### src/rtl/alu_operand_join.sv
// Operand-join stage ahead of an ALU cell: two buffered operand streams are
// merged into one aligned pair according to the ALU operation code.

module alu_operand_join_fifo #(
    parameter int W     = 32,
    parameter int DEPTH = 2
) (
    input  logic                       clk,
    input  logic                       reset_n,
    input  logic                       push_i,
    input  logic                       pop_i,
    input  logic [W-1:0]               data_i,
    output logic [W-1:0]               head_o,
    output logic [$clog2(DEPTH):0]     cnt_o
);
    localparam int AW = $clog2(DEPTH);

    logic [W-1:0]  mem_q [DEPTH];
    logic [AW-1:0] wr_q, wr_d;
    logic [AW-1:0] rd_q, rd_d;
    logic [AW:0]   cnt_q, cnt_d;

    always_comb begin
        wr_d  = wr_q;
        rd_d  = rd_q;
        cnt_d = cnt_q;
        if (push_i) begin
            wr_d = wr_q + 1'b1;
        end
        if (pop_i) begin
            rd_d = rd_q + 1'b1;
        end
        if (push_i && !pop_i) begin
            cnt_d = cnt_q + 1'b1;
        end else if (!push_i && pop_i) begin
            cnt_d = cnt_q - 1'b1;
        end
    end

    always_ff @(posedge clk) begin
        if (!reset_n) begin
            wr_q  <= '0;
            rd_q  <= '0;
            cnt_q <= '0;
        end else begin
            wr_q  <= wr_d;
            rd_q  <= rd_d;
            cnt_q <= cnt_d;
        end
    end

    // Storage is deliberately not reset; heads are don't-care while empty.
    always_ff @(posedge clk) begin
        if (reset_n && push_i) begin
            mem_q[wr_q] <= data_i;
        end
    end

    assign head_o = mem_q[rd_q];
    assign cnt_o  = cnt_q;
endmodule

// Handshakes: a token moves on a rising edge where valid & ready are both
// high; ready never depends on the same-cycle valid of the other side.
module alu_operand_join #(
    parameter int size  = 32,
    parameter int DEPTH = 2
) (
    input  logic                       clk,
    input  logic                       reset_n,
    input  logic [1:0]                 config_sig,
    input  logic [size-1:0]            in0,
    input  logic                       in0_valid,
    output logic                       in0_ready,
    input  logic [size-1:0]            in1,
    input  logic                       in1_valid,
    output logic                       in1_ready,
    output logic [size-1:0]            out0,
    output logic [size-1:0]            out1,
    output logic                       out_valid,
    input  logic                       out_ready,
    output logic [$clog2(DEPTH):0]     cnt0,
    output logic [$clog2(DEPTH):0]     cnt1
);
    localparam int CW = $clog2(DEPTH) + 1;
    localparam logic [CW-1:0] FULL = CW'(DEPTH);

    logic            req0, req1;
    logic            push0, push1, pop0, pop1, fire;
    logic [size-1:0] head0, head1;

    assign req0 = (config_sig != 2'd3);
    assign req1 = (config_sig != 2'd2);

    // Unused inputs are always ready so their tokens drain and are discarded.
    assign in0_ready = req0 ? (cnt0 < FULL) : 1'b1;
    assign in1_ready = req1 ? (cnt1 < FULL) : 1'b1;

    assign out_valid = (!req0 || (cnt0 != '0)) && (!req1 || (cnt1 != '0));
    assign fire      = out_valid && out_ready;

    assign push0 = req0 && in0_valid && in0_ready;
    assign push1 = req1 && in1_valid && in1_ready;
    assign pop0  = req0 && fire;
    assign pop1  = req1 && fire;

    alu_operand_join_fifo #(.W(size), .DEPTH(DEPTH)) u_fifo0 (
        .clk     (clk),
        .reset_n (reset_n),
        .push_i  (push0),
        .pop_i   (pop0),
        .data_i  (in0),
        .head_o  (head0),
        .cnt_o   (cnt0)
    );

    alu_operand_join_fifo #(.W(size), .DEPTH(DEPTH)) u_fifo1 (
        .clk     (clk),
        .reset_n (reset_n),
        .push_i  (push1),
        .pop_i   (pop1),
        .data_i  (in1),
        .head_o  (head1),
        .cnt_o   (cnt1)
    );

    assign out0 = req0 ? head0 : '0;
    assign out1 = req1 ? head1 : '0;
endmodule

### config.mk
export PLATFORM = asap7
export DESIGN_NAME = alu_operand_join
export DESIGN_NICKNAME = d
export VERILOG_FILES = /design/src/rtl/alu_operand_join.sv
export SDC_FILE = /design/constraint.sdc
export NUM_CORES = 1
export LEC_CHECK = 0
export ABC_AREA = 0
export CORE_ASPECT_RATIO = 1.4
export CORE_MARGIN = 1
export CORE_UTILIZATION = 25
export CORNER = WC
export DETAILED_ROUTE_END_ITERATION = 6
export DONT_BUFFER_PORTS = 1
export PLACE_DENSITY = 0.48
export SLEW_MARGIN = 20
export SYNTH_ARGS = -nofsm -noshare
export SYNTH_HDL_FRONTEND = slang
export SYNTH_SLANG_ARGS = --single-unit
### constraint.sdc
# times in ps, capacitances in fF
create_clock -name clk -period 330 [get_ports clk]
set_input_delay 66 -clock clk [delete_from_list [all_inputs] [get_ports clk]]
set_output_delay 66 -clock clk [all_outputs]
set_load 10 [all_outputs]
; After elaboration in Yosys (flattened, before gate mapping)
; Memory sizes are Yosys's and may differ from the RTL's. A register that Yosys moved wholly into a read port is not among the register bits.
; Index checks and enable logic that the tools add are counted.
; Widths: inputs -> output; s select.
[word_totals]
ff_bits = 8
latchBits = 0
ram_bits = 128
mem_bits_ro = 0
input_bits = 71
out_inout_bits = 71
elab_cells = 62
mem_count = 2
[mem_list]
columns = name, words, word_bits, read_ports, rd_clocked_by_memory_dff, write_ports, line
row1 = u_fifo0.mem_q, 2, 32, 1, 1, 1, 18  ; logic [W-1:0] mem_q [DEPTH];
row2 = u_fifo1.mem_q, 2, 32, 1, 1, 1, 18
[classes]
n_addsub = 8
multipliers = 0
div_mod_pow = 0
order_cmp = 2
eq_ne = 2
shifts = 0
n_mux = 16
n_bitwise = 0
reduce_logical = 26
[ops]
columns = op, n
row1 = $mux 32, 2
row2 = $logic_and 1x1->1, 14
row3 = $mux 1, 10
row4 = $mux 2, 4
row5 = $reduce_bool 2->1, 4
row6 = $logic_not 1->1, 6
row7 = $add 1x1->1 const B, 4
row8 = $add 2x1->2 const B, 2
row9 = $lt 2x2->1 const B, 2
row10 = $ne 2x2->1 const B, 2
row11 = $sub 2x1->2 const B, 2
row12 = $logic_or 1x1->1, 2

; Depth between registers and ports, before layout
; Gate-level depths: netlist of the first run.
[logic_depth]
ltp_word = 9
mapped_depth = 7
mapped_depth_nobuf = 5

; Cells and area by module
; From an unflattened synthesis of the first run, not the netlist that was laid out.
[unflattened]
cells_unflattened = 762
hier_area_um2 = 98.852
[by_module_without_submodules]
columns = module, instances, cells_per_inst, area_each_um2, seq_area_each_um2
row1 = alu_operand_join_fifo, 2, 337, 44.834, 20.120
row2 = alu_operand_join, 1, 88, 9.185, 0.000

; Worst setup path after synthesis of the first run
; No wires, ideal clock.
[synth_timing]
kind = reg-to-output
from = register (tool-made name)
to = output port out0[10]
arrival_time_ps = 311.8
required_ps = 264.0
path_slack_ps = -47.8
stages_incl_launch_ff = 6
path_buffers = 3
cell_sequence = DFFHQNx1 -> BUFx2 -> BUFx2 -> NAND2x1 -> OA211x2 -> BUFx2
[synth_lines]
columns = item, line
row1 = end: declaration, 78  ; output logic [size-1:0] out0,

==> results of run 1 <==
-- per-layer routing --
metal | track usage | vias to the layer above | part of all wire
M7 | 0 | - | 0
M6 | 0 | 0 | 0
M5 | 0.0183 | 0 | 0.030
M4 | 0.0259 | 47 | 0.081
M3 | 0.109 | 260 | 0.47
M2 | 0.125 | 3478 | 0.42
M1 | - | 2698 | -
-- power groups by stage --
stage | Sequential (mW) | Clock, mW | Combinational (mW)
floorplan | 0.746 | 0 | 0.704
global placement | 0.757 | 0 | 0.642
detailed placement | 0.755 | 0 | 0.644
CTS | 0.752 | 0.537 | 0.701
global route | 0.779 | 0.551 | 0.773
finish | 0.770 | 0.527 | 0.740
-- final cells by class --
type | instances | area [um2]
multi-input combinational | 438 | 47.1
timing repair buffer | 233 | 27.6
sequential | 138 | 40.3
fill | 1663 | 241
clock inverter | 3 | 0.219
inverter | 73 | 3.35
clock buffer | 29 | 7.12
tap | 168 | 4.90
-- state kept, by name, summed over array words and instances, names as in the netlist, named ones only --
register / cells
u_fifo0.cnt_o: 2
u_fifo1.wr_q: 1
u_fifo0.mem_q: 64
u_fifo1.cnt_o: 2
u_fifo1.rd_q: 1
u_fifo1.mem_q: 64
u_fifo0.rd_q: 1
u_fifo0.wr_q: 1
-- how the worst min path moves through the flow --
| stage | start | endpoint | slack [ps] | cells after the start |
|---|---|---|---|---|
| global route | in0_valid | u_fifo0.cnt_o[1] | 3 | 4 |
| CTS | in0_valid | u_fifo0.cnt_o[1] | 3 | 4 |
| finish | in0_valid | u_fifo0.cnt_o[1] | 6 | 4 |
| floorplan | in0[0] | u_fifo0.mem_q[0][0] | 78 | 1 |
| global placement | reset_n | u_fifo0.wr_q | 75 | 1 |
| detailed placement | reset_n | u_fifo0.wr_q | 75 | 1 |
-- cell usage in the layout (no fill, tap or decap) --
cell type / instances
BUFx2: 146
DFFHQNx1: 136
AO21x1: 134
NOR2x2: 102
NAND2x1: 70
INVx1: 68
OA211x2: 65
BUFx12f: 41
BUFx6f: 31
NOR2x1: 26
BUFx16f: 16
BUFx3: 13
BUFx4f: 9
AND2x2: 8
AND3x1: 5
INVx3: 4
OA21x2: 4
AND4x2: 4
BUFx10: 4
OR3x1: 3
INVx2: 2
XOR2x2: 2
AND4x1: 2
AO32x1: 2
DFFHQNx3: 2
INVx5: 1
INVx4: 1
NAND2x2: 1
AO22x2: 1
XNOR2x2: 1
AND2x4: 1
NAND3x1: 1
OR5x1: 1
AND5x1: 1
OR4x1: 1
OAI21x1: 1
AO22x1: 1
AOI21x1: 1
BUFx8: 1
BUFx24: 1
-- logic make-up (layout without fill, tap and decap cells) --
kind of cell	count (synthesis)	after routing	synth area share
AO/OA/AOI/OAI	209	209	0.217
XOR/XNOR	3	3	0.00512
buffers and inverters	190	338	0.136
flip-flops	138	138	0.428
AND/OR/NAND/NOR	226	226	0.213
-- stage by stage --
stage / util / area (um2)
finish: 0.352 / 131
global route: 0.352 / 131
CTS: 0.328 / 122
detailed placement: 0.268 / 99.3
global placement: 0.268 / 99.3
floorplan: - / 103
-- worst max-delay path: stages, from the launching register on --
cell      delay, ps
DFFHQNx3        115
BUFx10           56
NAND2x1          22
OA211x2          78
-- what timing repair did --
action	in CTS	in global routing
setup buffers	7	7
hold buffers	131	0
gates resized for setup	116	133
endpoints found under the hold margin	136	0
pin swaps	9	16
endpoints found under the setup margin	146	202
gates cloned	6	10
==> reports/qor.txt, run 1 <==
vias in the first global route -> 6174
DP HPWL -> 1450 um
Layout Cells excl Fill -> 1082
via count -> 6483
CTS H-tree lvls -> 4
cells after synthesis -> 766
Final GP Congestion -> 0.533
Final Setup Violations -> 191
Comb power frac -> 0.363
total power -> 2.04 mW
GRT Overall Usage -> 0.0568
Synth cell types -> 26
Chip Width -> 18.4 um
unrepaired setup endpoints after global routing -> true
Yosys reg bits -> 138
Initial Util -> 0.253
DRC Markers -> 0
# rows -> 84
failing checks -> setup timing
crit path capture type -> primary output
final slew viol count -> 0
top_reg_cell synth -> DFFHQNx1
minimum clock period -> 461 ps
result of the run -> finished with violations
Root Driver -> BUFx8
core area -> 371 um2
M4 WL -> 175 um
Mean Syn Cell Area -> 0.123 um2
WHS -> 5.68 ps
Worst Path Class, Setup -> reg -> out
maxcap violations -> 0
Synth area leaders -> DFFHQNx1, AO21x1, NOR2x1
fmax -> 2.17 GHz
CTS Buf Count -> 17
worst endpoint data arrival time -> 395 ps
PD cells -> 15600 nW/um2
Int Pwr -> 1.34 mW
Die Area -> 459 um2
Setup Skew -> 8.60 ps
clock share of power -> 0.259
CTS tree -> done
synth cell count leaders -> DFFHQNx1, AO21x1, NOR2x1, BUFx2, INVx1
reg2reg start -> u_fifo1.cnt_o[1]
Total Negative Setup Slacks -> -10173 ps
ANT cells -> 0
gr ovfl total -> 0
post-synthesis sequential area ratio -> 0.428
critical path endpoint -> out1[24]
NumNets Final -> 972
R2R cell count -> 6
mapped cell area -> 94.0 um2
Routed Antenna Nets -> 0
top-area cell type share of the netlist area -> 0.428
first-pass GRT wire length -> 3260 um
Avg WL per Cell -> 2.01 um
fin crit share -> 1.40
Yosys top cell by area -> DFFHQNx1
min-delay worst type -> in -> reg
actual slew at the worst max-slew pin -> 97.4 ps
part of the power in registers -> 0.378
M3 WL -> 1030 um
Vias/cell -> 5.99
Net Count, Synth -> 837
iteration-0 DRC count of the detailed router -> 108
Port-buffer cells -> 0
headroom to the max-slew limit -> 0.696
Max clock buf depth -> 2
Peak supply drop -> 6.31 mV
Leakage -> 1930 nW
Placed Instances -> 892
worst skew pair latency -> 113 ps
TritonCTS sink count -> 138
clock-pin slew on the worst setup and hold paths -> 18 ps
Area Growth Syn to Fin -> 38.8%
Startpoint Class -> register
YS warnings -> 1
fraction of registers with async set/reset -> 0
DRT Pass-1 Iters -> 3
R2R setup slack -> -35 ps
worst reg2reg endpoint -> u_fifo1.mem_q[0][26]
CP Max Fanout -> 26
Routed WL -> 2170 um
pre-CTS WS -> -14.0 ps
Switching Power -> 0.699 mW
IO Pins -> 142
Worst EP required -> 264 ps
height of the die -> 24.9 um
largest net degree at the start of global routing -> 36
Final Hold Violating Endpoints -> 0
Setup WS post-layout -> -131 ps
top-count cell post-synth -> DFFHQNx1
share of cells above drive strength 1 -> 0.504
Sw Ratio -> 0.343
M2 wire length -> 906 um
Note: power is estimated with default switching activity, not from simulation.
==> inputs of run 2 (changes only) <==
--- a/config.mk
+++ b/config.mk
@@ -8,11 +8,12 @@
 export ABC_AREA = 0
 export CORE_ASPECT_RATIO = 1.4
 export CORE_MARGIN = 1
-export CORE_UTILIZATION = 25
+export CORE_UTILIZATION = 35
 export CORNER = WC
 export DETAILED_ROUTE_END_ITERATION = 6
 export DONT_BUFFER_PORTS = 1
-export PLACE_DENSITY = 0.48
+export GPL_TIMING_DRIVEN = 0
+export PLACE_DENSITY = 0.59
 export SLEW_MARGIN = 20
 export SYNTH_ARGS = -nofsm -noshare
 export SYNTH_HDL_FRONTEND = slang
==> constraint.sdc (replaced) <==
# times in ps, capacitances in fF
create_clock -name clk -period 386 [get_ports clk]
set_input_delay 77.2 -clock clk [delete_from_list [all_inputs] [get_ports clk]]
set_output_delay 77.2 -clock clk [all_outputs]
set_load 10 [all_outputs]
==> reports/qor.txt, run 2 (same netlist as run 1, synthesis figures left out) <==
Leakage -> 1680 nW (-13%)
ANT cells -> 0 (unchanged)
CTS Buf Count -> 17 (unchanged)
Worst Path Class, Setup -> reg -> out
min-delay worst type -> in -> reg
DRC Markers -> 0 (unchanged)
height of the die -> 21.4 um (-14%)
CP Max Fanout -> 10 (-62%)
top flop regs -> u_fifo0.mem_q (64), u_fifo1.mem_q (64)
DP HPWL -> 1420 um (-1.8%)
Worst EP required -> 309 ps (+45 ps)
Placed Instances -> 908 (+1.8%)
TritonCTS sink count -> 138 (unchanged)
Routed Antenna Nets -> 0 (unchanged)
CP max stage delay -> 90 ps (-25 ps)
crit path capture type -> primary output
fmax -> 2.08 GHz
Crit path top cell by count -> BUFx6f
Layout Cells excl Fill -> 1094 (+1.1%)
WP buf/inv -> 3 (+2)
Startpoint Class -> register
maxcap violations -> 0 (unchanged)
DRT Pass-1 Iters -> 4 (+1)
via count -> 6670 (+2.9%)
first-pass GRT wire length -> 3200 um (-1.7%)
worst skew pair latency -> 123 ps (+10 ps)
slowest CP cell -> DFFHQNx1
Port-buffer cells -> 0 (unchanged)
Final Hold Violating Endpoints -> 0 (unchanged)
Final Setup Violations -> 68 (-64%)
Max clock buf depth -> 2 (unchanged)
largest net degree at the start of global routing -> 17 (-53%)
Vias/cell -> 6.10 (+1.8%)
most common cell after layout, fill and taps aside -> BUFx2
core area -> 265 um2 (-29%)
fin crit share -> 1.24
Root Driver -> BUFx4
# rows -> 71 (-15%)
vias in the first global route -> 6625 (+7.3%)
result of the run -> finished with violations
Routed WL -> 2080 um (-4.5%)
Area Growth Syn to Fin -> 31.4%
iteration-0 DRC count of the detailed router -> 103 (-4.6%)
IO Pins -> 142 (unchanged)
worst-path cell chain -> BUFx6f > BUFx12f > NAND2x1 > OA211x2 > BUFx6f
Initial Util -> 0.355 (+0.101)
Final GP Congestion -> 0.533 (about the same)
CTS H-tree lvls -> 4 (unchanged)
final slew viol count -> 0 (unchanged)
failing checks -> setup timing
clock-pin slew on the worst setup and hold paths -> 23 ps (+4 ps)
Die Area -> 339 um2 (-26%)
most frequent cells in the layout -> BUFx2, DFFHQNx1, AO21x1
minimum clock period -> 480 ps
GRT Overall Usage -> 0.0754 (+0.0185)
Setup Skew -> 7.99 ps (-0.606 ps)
Setup WS post-layout -> -93.9 ps (+37.4 ps)
gr ovfl total -> 0 (unchanged)
worst endpoint data arrival time -> 403 ps (+7 ps)
CTS tree -> done
Peak supply drop -> 3.52 mV (-44%)
Total Negative Setup Slacks -> -5640 ps (+4533 ps)
PD cells -> 13500 nW/um2 (-14%)
unrepaired setup endpoints after global routing -> true
actual slew at the worst max-slew pin -> 94.1 ps (-3.27 ps)
Worst path top cell family by delay -> buffers and inverters
Avg WL per Cell -> 1.90 um (-5.5%)
share of cells above drive strength 1 -> 0.413 (-0.0916)
Chip Width -> 15.9 um (-14%)
headroom to the max-slew limit -> 0.706 (+0.0102)
NumNets Final -> 1010 (+3.9%)
## run 2: cell types whose count changed in the layout (fill, tap and decap cells not counted), moves of 6 or more
cell,delta
BUFx6f,+53
BUFx4f,-6
BUFx16f,-16
BUFx12f,-28
NOR2x2,-102
NOR2x1,+102
BUFx10,+16
BUFx2,+12
## run 2: cell type report
cell class | instances | area [um2]
repair buffers | 154 | 11.7
multi-input cells | 438 | 41.1
flip-flops and latches | 138 | 40.2
inverters | 73 | 3.46
clock inverters | 5 | 0.481
well taps | 142 | 4.14
plain buffers | 117 | 17.0
fillers | 1351 | 141
clock buffers | 27 | 5.35
## run 2: per-layer routing
metal  vias to the layer above  track usage  routed length [um]
M3                         311        0.165                1070
M2                        3522        0.145                 758
M6                           0            0                   0
M1                        2774            -                   -
M7                           -            0                   0
M4                          63       0.0339                 190
M5                           0       0.0220                  60
## run 2: power breakdown
part	switching, mW	internal [mW]	total, mW	leakage (nW)
Clock	0.136	0.231	0.367	118
Sequential	0.0830	0.539	0.623	418
Combinational	0.341	0.333	0.676	1150
Total	0.561	1.10	1.67	1680
## run 2: final timing paths
| check | start | endpoint | slack (ps) | cells past startpoint |
|---|---|---|---|---|
| worst min-delay path | out_ready | u_fifo1.cnt_o[1] | 11 | 3 |
| worst max-delay path | register | out0[18] | -94 | 5 |
| worst min register to register | u_fifo0.mem_q[1][7] | u_fifo0.mem_q[1][7] | 103 | 2 |
| worst max register to register | u_fifo1.cnt_o[1] | u_fifo1.mem_q[1][18] | 7 | 7 |
## run 2: worst register-to-register path, stage delays in order (launching register included)
cell	delay, ps
DFFHQNx1	95
BUFx3	43
AND2x2	39
AND4x1	52
BUFx6f	38
BUFx6f	48
NOR2x1	22
AO21x1	34
## run 2: stage by stage
stage	area (um2)	hold WS, ps	setup WS (ps)	total power, mW	utilization
after floorplan	94.6	89.9	-3.03	1.17	-
after global placement	98.8	90.1	-38.3	1.21	0.373
after detailed placement	98.8	90.3	-39.5	1.21	0.373
after CTS	121	0.682	-103	1.66	0.455
after global routing	124	2.93	-113	1.72	0.466
final	124	11.2	-93.9	1.67	0.466
## run 2: timing repair
action | in CTS | in global routing
setup endpoints to repair | 71 | 193
endpoints found under the hold margin | 127 | 1
gates cloned | 1 | 2
hold buffers | 128 | 1
setup buffers | 10 | 14
pin swaps | 2 | 1
resized for setup | 214 | 47
==> inputs of run 3 (changes only) <==
--- a/config.mk
+++ b/config.mk
@@ -18,3 +18,4 @@
 export SYNTH_ARGS = -nofsm -noshare
 export SYNTH_HDL_FRONTEND = slang
 export SYNTH_SLANG_ARGS = --single-unit
+export TNS_END_PERCENT = 50
==> reports/qor.txt, run 3 (same netlist as run 1, synthesis figures left out) <==
result of the run -> finished with violations
failing checks -> setup timing
Final Hold Violating Endpoints -> 0 (unchanged)
post-layout util -> 0.459 (-0.00666)
Avg WL per Cell -> 1.88 um (-1.0%)
DP HPWL -> 1420 um (about the same)
most frequent cells in the layout -> BUFx2, DFFHQNx1, AO21x1
Layout Cells excl Fill -> 1088 (-0.55%)
Vias/cell -> 6.09 (about the same)
top flop regs -> u_fifo0.mem_q (64), u_fifo1.mem_q (64)
height of the die -> 21.4 um (unchanged)
iteration-0 DRC count of the detailed router -> 78 (-24%)
Port-buffer cells -> 0 (unchanged)
gr ovfl total -> 0 (unchanged)
unrepaired setup endpoints after global routing -> true
Initial Util -> 0.355 (unchanged)
via count -> 6631 (-0.58%)
Total Negative Setup Slacks -> -5749 ps (-109 ps)
worst skew pair latency -> 129 ps (+6 ps)
final slew viol count -> 0 (unchanged)
pre-CTS WS -> -48.2 ps (-8.77 ps)
CP Max Fanout -> 10 (unchanged)
fin area -> 122 um2 (-1.4%)
TritonCTS sink count -> 138 (unchanged)
Startpoint Class -> register
WHS -> 9.12 ps (-2.05 ps)
Die Area -> 339 um2 (unchanged)
Peak supply drop -> 4.41 mV (+25%)
Register Area -> 40.2 um2 (unchanged)
NumNets Final -> 1004 (-0.59%)
crit path capture type -> primary output
IO Pins -> 142 (unchanged)
most common cell after layout, fill and taps aside -> BUFx2
actual slew at the worst max-slew pin -> 107 ps (+12.6 ps)
Max clock buf depth -> 2 (unchanged)
Area Growth Syn to Fin -> 29.5%
Routed WL -> 2040 um (-1.5%)
Leakage -> 1620 nW (-4.0%)
Routed Antenna Nets -> 0 (unchanged)
total power -> 1.63 mW (-2.0%)
fmax -> 2.09 GHz (+0.11%)
min-delay worst type -> in -> reg
# rows -> 71 (unchanged)
share of cells above drive strength 1 -> 0.409 (-0.00372)
Worst EP required -> 309 ps (about the same)
CTS tree -> done
largest net degree at the start of global routing -> 17 (unchanged)
worst endpoint data arrival time -> 402 ps (about the same)
DRT Pass-1 Iters -> 4 (unchanged)
Setup Skew -> 13.1 ps (+5.13 ps)
first-pass GRT wire length -> 3140 um (-2.0%)
maxcap violations -> 0 (unchanged)
PD cells -> 13400 nW/um2 (-0.63%)
GRT Overall Usage -> 0.0741 (-0.00129)
Placed Instances -> 908 (unchanged)
Final GP Congestion -> 0.536 (+0.58%)
multi-input logic area -> 41.1 um2 (about the same)
Worst Path Class, Setup -> reg -> out
DRC Markers -> 0 (unchanged)
clock-pin slew on the worst setup and hold paths -> 24 ps (about the same)
core area -> 265 um2 (unchanged)
Chip Width -> 15.9 um (unchanged)
CTS H-tree lvls -> 4 (unchanged)
headroom to the max-slew limit -> 0.666 (-0.0395)
Final Setup Violations -> 69 (+1.5%)
vias in the first global route -> 6520 (-1.6%)
Setup WS post-layout -> -93.3 ps (+0.547 ps)
minimum clock period -> 479 ps (-0.547 ps)
fin crit share -> 1.24 (-0.00142)
ANT cells -> 0 (unchanged)
DP Area -> 98.7 um2 (about the same)
CTS Buf Count -> 17 (unchanged)
# fillers -> 1357 (+0.44%)
Root Driver -> BUFx4
## run 3: cell types whose count changed in the layout (fill, tap and decap cells not counted), sizes merged
cell / delta
BUF: -7
INV: +1
## run 3: routing by layer
metal	routed length (um)	up-vias	track usage	share of wire
M7	0	-	0	0
M6	0	0	0	0
M5	59	0	0.0231	0.029
M4	162	66	0.0328	0.079
M3	1050	293	0.159	0.51
M2	768	3510	0.145	0.38
M1	-	2762	-	-
## run 3: cell type report
cell class                 instances  share of cell area
clock buffer                      26              0.0396
buffer                           117               0.135
inverter                          73              0.0284
clock inverter                     6             0.00467
tap                              142              0.0340
multi-input combinational        438               0.337
sequential                       138               0.331
timing repair buffer             148              0.0904
## run 3: power breakdown
group | switching, mW | internal [mW] | leakage [nW] | total, mW
combinational | 0.339 | 0.328 | 1090 | 0.668
sequential | 0.0838 | 0.539 | 418 | 0.623
clock | 0.134 | 0.206 | 107 | 0.340
total | 0.557 | 1.07 | 1620 | 1.63
## run 3: worst paths after layout
check	start	to	slack [ps]	cells after the start
worst min-delay path	in1[27]	u_fifo1.mem_q[0][27]	9	3
worst max register to register	u_fifo1.cnt_o[1]	u_fifo0.cnt_o[0]	-4	6
worst min register to register	u_fifo0.mem_q[1][7]	u_fifo0.mem_q[1][7]	104	2
worst max-delay path	register	out1[10]	-93	5
## run 3: timing repair
item | 4_1_cts | 5_1_grt
resized for setup | 198 | 45
endpoints found under the hold margin | 127 | 7
pin swaps | 25 | 1
setup endpoints to repair | 71 | 193
hold buffers | 128 | 7
setup buffers | 3 | 10
## run 3: worst max-delay path: stages (launching register included)
cell and delay (ps):
DFFHQNx1 79, BUFx6f 41, BUFx12f 36, NAND2x1 13
OA211x2 59, BUFx6f 38
